===== src/rtl/program_sequencer.sv =====
// rtl/program_sequencer.sv - instruction fetch/issue sequencer for 4-bit opcode program ROMs
//
// Purpose:
//   Owns the program counter and drives the ROM address. Registers each fetched
//   opcode and presents it to the datapath over a valid/ready handshake.
//   Applies SNZ skip-next from the datapath condition flag. Handles start,
//   halt and end-of-program.
//
// Optional feature macro: SEQ_CLR_HALT_EN
//   When defined, an issued CLR opcode (4'b0111) ends the program after its
//   handshake. When undefined, CLR is an ordinary instruction.
//
// Ports:
//   clk           in            single clock
//   reset         in            asynchronous active-high reset
//   startIn       in            pulse: begin/resume (IDLE) or restart from 0 (DONE)
//   haltIn        in            pulse: stop at the next instruction boundary
//   romAddrOut    out [AW-1:0]  ROM address, always equal to the PC
//   romDataIn     in  [3:0]     combinational ROM opcode at romAddrOut
//   instrOut      out [3:0]     registered opcode for the datapath
//   instrValidOut out           instrOut valid
//   instrReadyIn  in            datapath accepts instrOut
//   skipCondIn    in            SNZ condition, sampled at an SNZ handshake
//   pcOut         out [AW-1:0]  current PC
//   busyOut       out           FETCH or ISSUE
//   doneOut       out           DONE

module program_sequencer #(
  parameter int ADDR_WIDTH = 8,
  parameter int END_ADDR   = (1 << ADDR_WIDTH) - 1
) (
  input  logic                  clk,
  input  logic                  reset,
  input  logic                  startIn,
  input  logic                  haltIn,
  output logic [ADDR_WIDTH-1:0] romAddrOut,
  input  logic [3:0]            romDataIn,
  output logic [3:0]            instrOut,
  output logic                  instrValidOut,
  input  logic                  instrReadyIn,
  input  logic                  skipCondIn,
  output logic [ADDR_WIDTH-1:0] pcOut,
  output logic                  busyOut,
  output logic                  doneOut
);

  typedef enum logic [1:0] {
    IDLE  = 2'd0,
    FETCH = 2'd1,
    ISSUE = 2'd2,
    DONE  = 2'd3
  } state_t;

  localparam logic [3:0] OP_SNZ_A = 4'b1000;
  localparam logic [3:0] OP_SNZ_S = 4'b1001;
  localparam logic [3:0] OP_CLR   = 4'b0111;

  // One extra bit so a step past the top of the address space is visible
  // as "beyond END_ADDR" instead of wrapping back to a low address.
  localparam logic [ADDR_WIDTH:0] END_PC = (ADDR_WIDTH + 1)'(END_ADDR);

  state_t                state;
  logic [ADDR_WIDTH-1:0] pc;
  logic [3:0]            instr;
  logic                  halt_pend;

  logic                  is_snz;
  logic [1:0]            pc_step;
  logic [ADDR_WIDTH:0]   next_pc;
  logic                  end_prog;

  always_comb begin
    is_snz   = (instr == OP_SNZ_A) || (instr == OP_SNZ_S);
    pc_step  = (is_snz && skipCondIn) ? 2'd2 : 2'd1;
    next_pc  = {1'b0, pc} + {{(ADDR_WIDTH-1){1'b0}}, pc_step};
    end_prog = (next_pc > END_PC);
`ifdef SEQ_CLR_HALT_EN
    // Trailing CLR padding terminates the program once the CLR is accepted.
    if (instr == OP_CLR) begin
      end_prog = 1'b1;
    end
`endif
  end

  always_ff @(posedge clk or posedge reset) begin
    if (reset) begin
      state     <= IDLE;
      pc        <= '0;
      instr     <= OP_CLR;
      halt_pend <= 1'b0;
    end else begin
      case (state)
        IDLE: begin
          // A simultaneous halt cancels the start; the PC is kept for resume.
          if (startIn && !haltIn) begin
            state <= FETCH;
          end
        end

        FETCH: begin
          instr <= romDataIn;
          state <= ISSUE;
          if (haltIn) begin
            halt_pend <= 1'b1;
          end
        end

        ISSUE: begin
          if (instrReadyIn) begin
            if (end_prog) begin
              // PC stays on the last issued address.
              state <= DONE;
            end else begin
              pc <= next_pc[ADDR_WIDTH-1:0];
              // A halt arriving on the handshake cycle itself is honoured too.
              if (halt_pend || haltIn) begin
                state     <= IDLE;
                halt_pend <= 1'b0;
              end else begin
                state <= FETCH;
              end
            end
          end else if (haltIn) begin
            halt_pend <= 1'b1;
          end
        end

        DONE: begin
          if (startIn) begin
            pc    <= '0;
            state <= FETCH;
          end
        end

        default: state <= IDLE;
      endcase
    end
  end

  // Outputs come straight from registers or the state register, so reset
  // forces them to their idle values without waiting for a clock edge.
  assign romAddrOut    = pc;
  assign pcOut         = pc;
  assign instrOut      = instr;
  assign instrValidOut = (state == ISSUE);
  assign busyOut       = (state == FETCH) || (state == ISSUE);
  assign doneOut       = (state == DONE);

endmodule


===== config.mk =====
export PLATFORM = asap7
export DESIGN_NAME = program_sequencer
export DESIGN_NICKNAME = d
export VERILOG_FILES = /design/src/rtl/program_sequencer.sv
export SDC_FILE = /design/constraint.sdc
export NUM_CORES = 1
export LEC_CHECK = 0
export ABC_AREA = 1
export ABC_CLOCK_PERIOD_IN_PS = 270
export BUFFER_PORTS_ARGS = -buffer_cell BUFx4_ASAP7_75t_R
export CORE_MARGIN = 1
export CORE_UTILIZATION = 48
export CORNER = TC
export CTS_CLUSTER_DIAMETER = 40
export DETAILED_ROUTE_END_ITERATION = 12
export PLACE_DENSITY = 0.85
export SETUP_SLACK_MARGIN = 50.0
export SLEW_MARGIN = 40
export SYNTH_ARGS = -nofsm -noshare
export SYNTH_HDL_FRONTEND = slang
export SYNTH_SLANG_ARGS = --single-unit

===== constraint.sdc =====
# times in ps, capacitances in fF
create_clock -name clk -period 270 [get_ports clk]
set_clock_uncertainty 20 [all_clocks]
set_input_delay 13.5 -clock clk [delete_from_list [all_inputs] [get_ports clk]]
set_output_delay 13.5 -clock clk [all_outputs]
set_load 2 [all_outputs]

* After elaboration in Yosys (flattened, before gate mapping)
Index checks and enable logic that the tools add are counted.
Widths: inputs -> output; s select.
** Operators by class
- Reductions and logical operators :: 12
- Eq/ne operators :: 11
- Mux-type cells :: 16
- Add/sub/neg operators :: 1
- Magnitude comparators :: 1
** Operators with widths (number)
- $mux 8 :: 3
- $pmux 8 s2 :: 1
- $mux 2 :: 5
- $add 8x2->9 :: 1
- $gt 9x8->1 const B :: 1
- $eq 4x4->1 const B :: 2
- $pmux 2 s4 :: 1
- $ne 2x2->1 const B :: 3
- $reduce_and 3->1 :: 2
- $mux 1 :: 5
- $eq 2x2->1 const B :: 2
- $reduce_and 4->1 :: 1
- $reduce_bool 2->1 :: 2
- $logic_or 1x1->1 :: 3
- $ne 3x2->1 const B :: 1
- $ne 3x3->1 const B :: 1
- $eq 2x1->1 const B :: 1
- $logic_and 1x1->1 :: 2
- $logic_not 2->1 :: 1
- $ne 2x1->1 const B :: 1
- $pmux 1 s2 :: 1
- $logic_not 1->1 :: 1
** Storage, ports and cells
- Word-level logic and storage cells :: 45
- Register bits after elaboration :: 15
- Bits of input ports :: 10
- Output and inout port bits :: 23

* Depth between registers and ports, before layout
Gate-level depths: netlist (run 1).
- Depth in word-level cells :: 9
- Depth in mapped cells :: 10
- Mapped depth without buffers :: 9

* Least setup slack after synthesis (run 1)
No wires, ideal clock.
- Kind :: register to register
- Start point :: reg state[1]
- End point :: reg pc[0], in the netlist pcOut[0]
- Setup slack :: -26.7 ps
- Setup time :: 19.8 ps
- Period minus slack after synthesis :: 296.7 ps
- Arrival :: 256.9 ps
- Data required time :: 230.2 ps
- Buffers on the path :: 1
- Stages on the path, launching flop included :: 9
- Cells stage by stage :: DFFASRHQNx1 -> NOR2x2 -> INVx4 -> OA21x2 -> NAND2x2 -> AO21x1 -> BUFx6f -> NAND2x2 -> NAND2x2
** On the way
- Word-level cells in the longest chain between the ends :: 3
- Elaborated cells on any way between the ends :: 8
- Classes of those cells :: eq/ne (5); mux (1); reduce/logical (2)
** RTL lines
- from (decl) :: line 62 : state_t state;
- from (signal assigned) :: line 87 : state <= IDLE;
- from (signal assigned) :: line 96 : state <= FETCH;
- from (signal assigned) :: line 102 : state <= ISSUE;
- $eq 2x2->1 (*)
- named net doneOut :: line 44 : output logic doneOut
- $ne 2x2->1 (no line) or $reduce_bool 2->1 (tied branches)
- $reduce_and 4->1 (no line)
- to (signal assigned) :: line 114 : pc <= next_pc[ADDR_WIDTH-1:0];
- to (decl) :: line 63 : logic [ADDR_WIDTH-1:0] pc;
Mark *: on every way through the listed nets, which the timed path passes. The rest lies on a longest branch.
A chain may end at the register's enable or synchronous reset.

* Worst setup path in the final report (run 1)
- Start point :: reg instr[3], in the netlist instrOut[3]
- End point :: reg state[0]
** On the way
- Word-level cells in the longest chain between the ends :: 9
- Elaborated cells on any way between the ends :: 10
- Classes of those cells :: add/sub (1); order compare (1); eq/ne (2); mux (4); reduce/logical (2)
** RTL lines
- from (decl) :: line 64 : logic [3:0] instr;
- from (signal assigned) :: line 101 : instr <= romDataIn;
- $eq 4x4->1 :: line 73 : is_snz = (instr == OP_SNZ_A) || (instr == OP_SNZ_S);
- $logic_or 1x1->1 (*) :: line 73
- $logic_and 1x1->1 (*) :: line 74 : pc_step = (is_snz && skipCondIn) ? 2'd2 : 2'd1;
- $mux 2 (*) :: line 74
- $add 8x2->9 (*) :: line 75 : next_pc = {1'b0, pc} + {{(ADDR_WIDTH-1){1'b0}}, pc_step};
- $gt 9x8->1 (*) :: line 76 : end_prog = (next_pc > END_PC);
- $mux 2 (*) :: line 110 : if (end_prog) begin
- $mux 2 (*) :: line 109 : if (instrReadyIn) begin
- $pmux 2 s4 (*) :: line 92 : case (state)
- to (signal assigned) :: line 96
- to (signal assigned) :: line 112 : state <= DONE;
- to (signal assigned) :: line 117 : state <= IDLE;
Mark *: on every way between the ends. The rest lies on a longest branch, timed or not. The select of a mux whose other input is x is not followed.

==> results of run 1 <==
## sequential cells by signal (all words and copies together), names as in the netlist
register	flops
pcOut	8
state	2
instrOut	4
halt_pend	1
## per-stage QoR
| stage | util (%) | power [mW] | instances |
|---|---|---|---|
| floorplan | - | 0.3472 | 151 |
| global placement | 69.38 | 0.4431 | 236 |
| detailed placement | 69.38 | 0.4475 | 236 |
| CTS | 79.25 | 0.5573 | 268 |
| global route | 84.49 | 0.6393 | 280 |
| finish | 84.49 | 0.6190 | 280 |
## worst paths after layout
check                        startpoint           to  slack (ps)  cells after the start
setup reg to reg            instrOut[3]     state[0]          -4                      8
hold reg to reg               halt_pend    halt_pend          57                      3
setup / recovery            instrOut[3]     state[0]          -4                      8
hold / removal                    reset  instrOut[3]         0.1                      3
min in group clk           romDataIn[1]  instrOut[1]           4                      4
max in group asynchronous         reset  instrOut[1]         167                      3
## where the power goes
| part | leakage (nW) | switching (mW) | internal (mW) |
|---|---|---|---|
| clock | 0.512 | 0.0226 | 0.0269 |
| sequential | 2.41 | 0.0196 | 0.0898 |
| combinational | 24.7 | 0.222 | 0.238 |
| total | 27.6 | 0.264 | 0.355 |
## routing by layer
metal  vias up  wire, um
M7           -         0
M5           0        14
M6           0         0
M2         830       133
M3          68       253
M4          15        41
M1         606         -
## cell families (layout without fill, tap and decap cells)
logic type	Yosys count	in the layout	synth area share [%]
and+or+nand+nor	53	53	32.82
buffers and inverters	35	122	12.63
AOI/OAI and AO/OA	33	33	20.79
DFF	15	15	33.51
other	1	15	0.2577
## cells in the final DEF (no fill, tap or decap), types with 9 or more instances in the layout
cell type	synthesis	final
NAND2x1	11	10
NAND2x2	8	9
OAI21x1	15	15
NOR2x2	4	10
TIEHIx1	1	15
BUFx2	8	16
BUFx3	0	38
INVx1	17	11
AO21x1	10	10
BUFx6f	2	16
INVx2	6	9
NOR2x1	17	11
DFFASRHQNx1	15	15
BUFx4	0	25
## area by class of cell
type	instances	area (um2)	share of cell area, %
Clock buffer	4	0.4228	1.499
Timing Repair Buffer	93	9.273	32.89
Inverter	25	1.414	5.016
Multi-Input combinational cell	86	9.521	33.76
Tap cell	42	1.225	4.343
Tie cell	15	0.6561	2.327
Sequential cell	15	5.686	20.17
## what timing repair did
| action | CTS | global route |
|---|---|---|
| pin swaps | 10 | 13 |
| endpoints found under the setup margin | 28 | 24 |
| resized for setup | 19 | 22 |
| setup buffers | 15 | 12 |
| endpoints found under the hold margin | 19 | 0 |
| hold buffers | 13 | 0 |
## critical path, stage by stage (launching register included)
cell         delay [ps]
DFFASRHQNx1          71
BUFx3                27
NOR2x1               12
NAND2x1              12
AOI21x1              17
NAND3x1              21
BUFx3                26
OAI21x1              18
AND3x1               29
==> impl_metrics.json, run 1 <==
{
  "status": "finished with violations",
  "violations": "negative setup slack",
  "tightest_slew_ps": 139.8,
  "yosys_warnings": 1,
  "synthTopCellsByArea": "DFFASRHQNx1 34%, OAI21x1 10%, NOR2x1 8.8%",
  "crit_type": "reg -> reg",
  "h-tree-depth": 1,
  "relSlewSlack_pct": 56.30,
  "drt_pass1_iterations": 2,
  "row_count": 21,
  "fin_area_um2": 28.20,
  "cts_tree": "done",
  "worstPathArrival_ps": 281,
  "power.density_mw_per_mm2": 21950,
  "syn_area_um2": 16.97,
  "avgSynthCellArea_um2": 0.1239,
  "synth_common_cells": "17 x INVx1, 17 x NOR2x1, 15 x DFFASRHQNx1, 15 x OAI21x1, 11 x NAND2x1",
  "hold_viol": 0,
  "period_needed_ps": 273.6,
  "fin_crit_sh_pct": 101.4,
  "clkTransAtPathRegs_ps": 30,
  "cp-end-kind": "flop",
  "ys_ff_latch": 15,
  "pre_cts_ws_ps": -7.630,
  "ys_seq_area_share_pct": 33.51,
  "coreArea_um2": 33.37,
  "critical_path_required_ps": 277,
  "diodes": 0,
  "post-dp-hpwl_um": 278.8,
  "final_nets": 249,
  "yosysTopAreaCellShare_pct": 33.51,
  "slew_violations": 0,
  "ys.flop_type": "DFFASRHQNx1",
  "worstSetupStartpointType": "flop",
  "drtIter0Drc": 4,
  "synth_cell_types": 20,
  "cts_root_buf": "BUFx2",
  "drive_gt1_share_pct": 56.72,
  "p_leak_nw": 27.59,
  "num-fill-cells": 133,
  "grt_max_degree": 16,
  "grtUsageTotal_pct": 8.385,
  "groute.layer.m2.usage_pct": 14.55,
  "cts_made_buffers": 3,
  "clock_path_buffers": 2,
  "hold_class": "in -> async",
  "timing.final.ws_setup_ps": -3.649,
  "tns_ps": -14.31,
  "grt_pass1_wl_um": 641,
  "yosysTopAreaCell": "DFFASRHQNx1",
  "drc": 0,
  "synthCells": 137,
  "viasPerCell": 5.425,
  "io_pins": 33,
  "wl_um": 442,
  "initial_core_util_pct": 50.85,
  "die_w_um": 7.946,
  "whs_ps": 0.1093,
  "ant_nets": 0,
  "grt_overflow": 0,
  "rsz0062_at_grt": "yes",
  "place_area_um2": 23.15,
  "cap_violations": 0,
  "grtUsagem3_pct": 19.70,
  "grt_pass1_vias": 1458,
  "grtUsagem4_pct": 3.279,
  "final-setup-viol-count": 5,
  "port_buffers": 32,
  "async_flop_share_pct": 100.0,
  "syn_to_final_growth_pct": 66.15,
  "dieArea_um2": 63.14,
  "route.vias.total": 1519,
  "cts.sink_count": 15,
  "grt.busiest_layer": "M3",
  "ir_drop_mv": 14.30,
  "insertion_delay_ps": 45,
  "fmax_ghz": 3.654,
  "die_y_um": 7.946,
  "critPathMaxFanout": 2,
  "wire_per_inst_um": 1.579,
  "gp_congestion": 0.4933
}
Note: power is estimated with default switching activity, not from simulation.
==> run 2, diff against run 1 <==
CORE_MARGIN = not set   (was 1)
GPL_TIMING_DRIVEN = 0   (was not set)
==> impl_metrics.json, run 2 (same netlist as run 1, synthesis figures left out) <==
{
  "post-dp-hpwl_um": 262.8,
  "ant_nets": 0,
  "grtUsageTotal_pct": 8.449,
  "path_cells": "INVx2 -> NAND2x1 -> OAI21x1 -> BUFx3 -> AND3x2 -> NAND2x1 -> AOI21x1 -> NAND2x1 -> NAND2x2",
  "fmax_ghz": 3.642,
  "relSlewSlack_pct": 55.38,
  "cap_violations": 0,
  "rr_worst_depth": 9,
  "final_cells": 294,
  "cts_made_buffers": 3,
  "violations": "negative setup slack",
  "r2r_start": "instrOut[3]",
  "cp-end-kind": "flop",
  "diodes": 0,
  "largest_reg_flops": 8,
  "cp_slowest_cell": "DFFASRHQNx1",
  "die_y_um": 7.946,
  "worstPathArrival_ps": 282,
  "cts_tree": "done",
  "layout_commonest_cell": "BUFx3",
  "drtIter0Drc": 5,
  "grt_overflow": 0,
  "r2r-end": "pcOut[4]",
  "grt_pass1_wl_um": 673,
  "layout_common_cells": "41 x BUFx3, 24 x BUFx6f, 21 x BUFx4",
  "drive_gt1_share_pct": 59.52,
  "die_w_um": 7.946,
  "drc": 0,
  "viasPerCell": 5.633,
  "cts.sink_count": 15,
  "finalPower_mw": 0.6385,
  "cp_common_cell": "NAND2x1",
  "pre_cts_ws_ps": -40.83,
  "slew_violations": 0,
  "clock_path_buffers": 2,
  "critPathMaxStageDelay_ps": 69,
  "dieArea_um2": 63.14,
  "critical_path_required_ps": 278,
  "tns_ps": -19.97,
  "timing.final.ws_setup_ps": -4.576,
  "row_count": 21,
  "period_needed_ps": 274.6,
  "grt_max_degree": 16,
  "gp_congestion": 0.4956,
  "tightest_slew_ps": 142.8,
  "clkTransAtPathRegs_ps": 27,
  "power.density_mw_per_mm2": 21460,
  "worstSetupStartpointType": "flop",
  "fin_crit_sh_pct": 101.7,
  "p_leak_nw": 31.03,
  "status": "finished with violations",
  "hold_viol": 0,
  "wire_per_inst_um": 1.599,
  "grt_pass1_vias": 1550,
  "rrSetupSlack_ps": -5,
  "initial_core_util_pct": 50.85,
  "drt_pass1_iterations": 2,
  "final-setup-viol-count": 9,
  "insertion_delay_ps": 44,
  "cts_root_buf": "BUFx2",
  "critPathMaxFanout": 4,
  "wl_um": 470,
  "route.vias.total": 1656,
  "syn_to_final_growth_pct": 75.35,
  "final_nets": 263,
  "dp_cells": 225,
  "ir_drop_mv": 15.36,
  "crit_type": "reg -> reg",
  "rsz0062_at_grt": "yes",
  "hold_class": "in -> async",
  "io_pins": 33,
  "h-tree-depth": 1,
  "coreArea_um2": 33.37,
  "port_buffers": 32
}
run 2: cell types whose count changed in the layout (fill, tap and decap cells not counted), sizes merged:
cell	before	now
BUF	97	111
run 2: how the worst max path moves through the flow:
| stage | from | cells after the start | to |
|---|---|---|---|
| 6_report | instrOut[3] | 9 | pcOut[4] |
| 3_5_place_dp | instrOut[2] | 8 | pcOut[6] |
| 2_1_floorplan | state[1] | 8 | pcOut[0] |
| 3_3_place_gp | instrOut[2] | 8 | pcOut[6] |
| 5_1_grt | instrOut[3] | 9 | pcOut[4] |
| 4_1_cts | instrOut[2] | 8 | pcOut[4] |
run 2: through the flow:
| stage | utilization (%) | hold WS (ps) | area [um2] |
|---|---|---|---|
| after floorplan | - | 1.406 | 17.58 |
| after CTS | 82.22 | 3.955 | 27.44 |
| after detailed placement | 66.14 | 25.99 | 22.07 |
| after global placement | 66.14 | 25.75 | 22.07 |
| final | 89.17 | 2.975 | 29.76 |
| after global routing | 89.17 | 1.880 | 29.76 |
run 2: power breakdown:
group	total [mW]	internal, mW	leakage [nW]	switching (mW)
logic	0.492	0.263	28.3	0.229
registers	0.110	0.0898	2.41	0.0200
clock network	0.0365	0.0151	0.273	0.0215
total	0.638	0.368	31.0	0.271
run 2: area by class of cell:
cell class,count,area [um2]
clock buffers,4,0.2916
well taps,42,1.225
multi-input cells,86,9.477
fillers,109,3.616
flip-flops and latches,15,5.686
inverters,25,1.443
tie cells,15,0.6561
plain buffers,10,1.254
repair buffers,97,9.725
run 2: metal layers:
metal / share of wire [%] / wire length (um) / global-route usage (%) / vias up
M1: - / - / - / 634
M2: 30 / 140 / 14.98 / 898
M3: 56 / 264 / 20.27 / 104
M4: 10 / 47 / 3.142 / 20
M5: 3.8 / 18 / 2.266 / 0
M6: 0 / 0 / 0 / 0
M7: 0 / 0 / 0 / -
run 2: critical path: cells and delay by family (launching register included):
family          cells  cell delay, ps
buf+inv             2              44
flops               1              69
compound gates      2              35
simple gates        5              89
run 2: what timing repair did:
action | in CTS | in global routing
hold endpoints to repair | 19 | 0
resized for setup | 30 | 31
pin swaps | 12 | 12
setup buffers | 36 | 15
endpoints found under the setup margin | 28 | 22
hold buffers | 14 | 0
==> run 3, diff against run 2 <==
==> constraint.sdc (replaced) <==
# times in ps, capacitances in fF
create_clock -name clk -period 270 [get_ports clk]
set_clock_uncertainty 20 [all_clocks]
set_input_delay 0 -clock clk [delete_from_list [all_inputs] [get_ports clk]]
set_output_delay 0 -clock clk [all_outputs]
set_load 2 [all_outputs]
==> impl_metrics.json, run 3 (same netlist as run 1, synthesis figures left out) <==
{
  "die_w_um": 7.946,
  "worstSetupStartpointType": "flop",
  "critPathMaxFanout": 4,
  "p_comb_share_pct": 76.3,
  "io_pins": 33,
  "worstPathArrival_ps": 291,
  "fin_crit_sh_pct": 104.0,
  "grt.busiest_layer": "M3",
  "wire_per_inst_um": 1.837,
  "groute.layer.m2.usage_pct": 15.04,
  "ant_nets": 0,
  "power.density_mw_per_mm2": 21400,
  "coreArea_um2": 33.37,
  "period_needed_ps": 280.7,
  "cts.sink_count": 15,
  "grt_pass1_wl_um": 657,
  "num-fill-cells": 109,
  "grtUsagem3_pct": 19.59,
  "power_switching_mw": 0.2825,
  "path_cells": "BUFx6f -> INVx4 -> NOR2x2 -> NAND2x2 -> OA21x2 -> NAND2x2 -> BUFx6f -> NOR2x2 -> NAND2x1 -> NAND2x2",
  "ir_drop_mv": 14.89,
  "port_buffers": 32,
  "critical_path_required_ps": 280,
  "crit_type": "reg -> reg",
  "dieArea_um2": 63.14,
  "rsz0062_at_grt": "yes",
  "swShare_pct": 44.29,
  "postLayoutCoreUtil_pct": 89.30,
  "layout_common_cells": "40 x BUFx3, 32 x BUFx2, 26 x BUFx4",
  "critPathMaxStageDelay_ps": 71,
  "cts_root_buf": "BUFx2",
  "place_area_um2": 22.07,
  "h-tree-depth": 1,
  "final_cells": 301,
  "drt_pass1_iterations": 4,
  "final_nets": 270,
  "cap_violations": 0,
  "diodes": 0,
  "post-dp-hpwl_um": 262.8,
  "whs_ps": 1.205,
  "cts_tree": "done",
  "cp_common_cell": "NAND2x2",
  "violations": "negative setup slack",
  "clkTransAtPathRegs_ps": 33,
  "cts_made_buffers": 3,
  "clkPwrFrac_pct": 6.3,
  "insertion_delay_ps": 46,
  "row_count": 21,
  "viasPerCell": 5.841,
  "fin_area_um2": 29.80,
  "pwr-share-seq_pct": 17.4,
  "drtIter0Drc": 29,
  "wl_um": 553,
  "layout_commonest_cell": "BUFx3",
  "slew_violations": 0,
  "die_y_um": 7.946,
  "fmax_ghz": 3.562,
  "pre_cts_ws_ps": -40.83,
  "p_leak_nw": 30.36,
  "relSlewSlack_pct": 53.82,
  "cp-end-kind": "flop",
  "final-setup-viol-count": 10,
  "grtUsagem4_pct": 3.279,
  "largest_reg_flops": 8,
  "tightest_slew_ps": 147.8,
  "grt_overflow": 0,
  "clock_path_buffers": 2,
  "tns_ps": -59.17,
  "gp_congestion": 0.4956,
  "timing.final.ws_setup_ps": -10.70,
  "status": "finished with violations",
  "syn_to_final_growth_pct": 75.60,
  "drive_gt1_share_pct": 60.23,
  "grt_pass1_vias": 1517,
  "route.vias.total": 1758,
  "grt_max_degree": 16,
  "finalPower_mw": 0.6378,
  "initial_core_util_pct": 50.85,
  "hold_class": "in -> reg",
  "intPower_mw": 0.3552,
  "dp_cells": 225,
  "drc": 0,
  "grtUsageTotal_pct": 8.281,
  "hold_viol": 0,
  "cp_slowest_cell": "DFFASRHQNx1"
}
run 3: cell types whose count changed in the layout (fill, tap and decap cells not counted), sizes merged:
cell / before / now
BUF: 111 / 118
run 3: path summary, 6_finish.rpt:
check	startpoint	end	slack [ps]	depth (start not counted)
max in group asynchronous	reset	instrOut[2]	156	4
min in group asynchronous	reset	halt_pend	7	4
min	startIn	state[1]	1	5
max	state[0]	pcOut[6]	-11	10
min reg2reg	pcOut[3]	pcOut[3]	59	3
max reg2reg	state[0]	pcOut[6]	-11	10
run 3: routing by layer:
| layer | up-vias | routed length, um |
|---|---|---|
| M1 | 648 | - |
| M2 | 941 | 161 |
| M3 | 148 | 317 |
| M4 | 21 | 63 |
| M5 | 0 | 11 |
| M6 | 0 | 0 |
| M7 | - | 0 |
run 3: repair_timing:
action	in CTS	in global routing
resized for setup	20	30
pin swaps	14	8
setup buffers	26	23
gates cloned	0	0
hold endpoints to repair	22	1
endpoints found under the setup margin	22	21
hold buffers	22	1
run 3: power groups by stage:
stage / combinational [mW] / clock, mW / sequential (mW)
floorplan: 0.232 / 0 / 0.116
global placement: 0.301 / 0 / 0.118
detailed placement: 0.305 / 0 / 0.118
CTS: 0.396 / 0.0368 / 0.109
global route: 0.500 / 0.0412 / 0.112
finish: 0.487 / 0.0401 / 0.111
run 3: area by class of cell:
class	instances	area, um2	share of cell area [%]
Multi-Input combinational cell	86	9.462	31.75
Timing Repair Buffer	104	10.02	33.61
Tap cell	42	1.225	4.110
Inverter	25	1.487	4.990
Sequential cell	15	5.686	19.08
Tie cell	15	0.6561	2.202
Clock buffer	4	0.2916	0.9785
Buffer	10	0.9769	3.278
run 3: worst max-delay path: cells and delay by family (launching register included):
| kind | cells | cell delay [ps] |
|---|---|---|
| DFF | 1 | 71 |
| and+or+nand+nor | 6 | 86 |
| buffers and inverters | 3 | 57 |
| AOI/OAI and AO/OA | 1 | 28 |
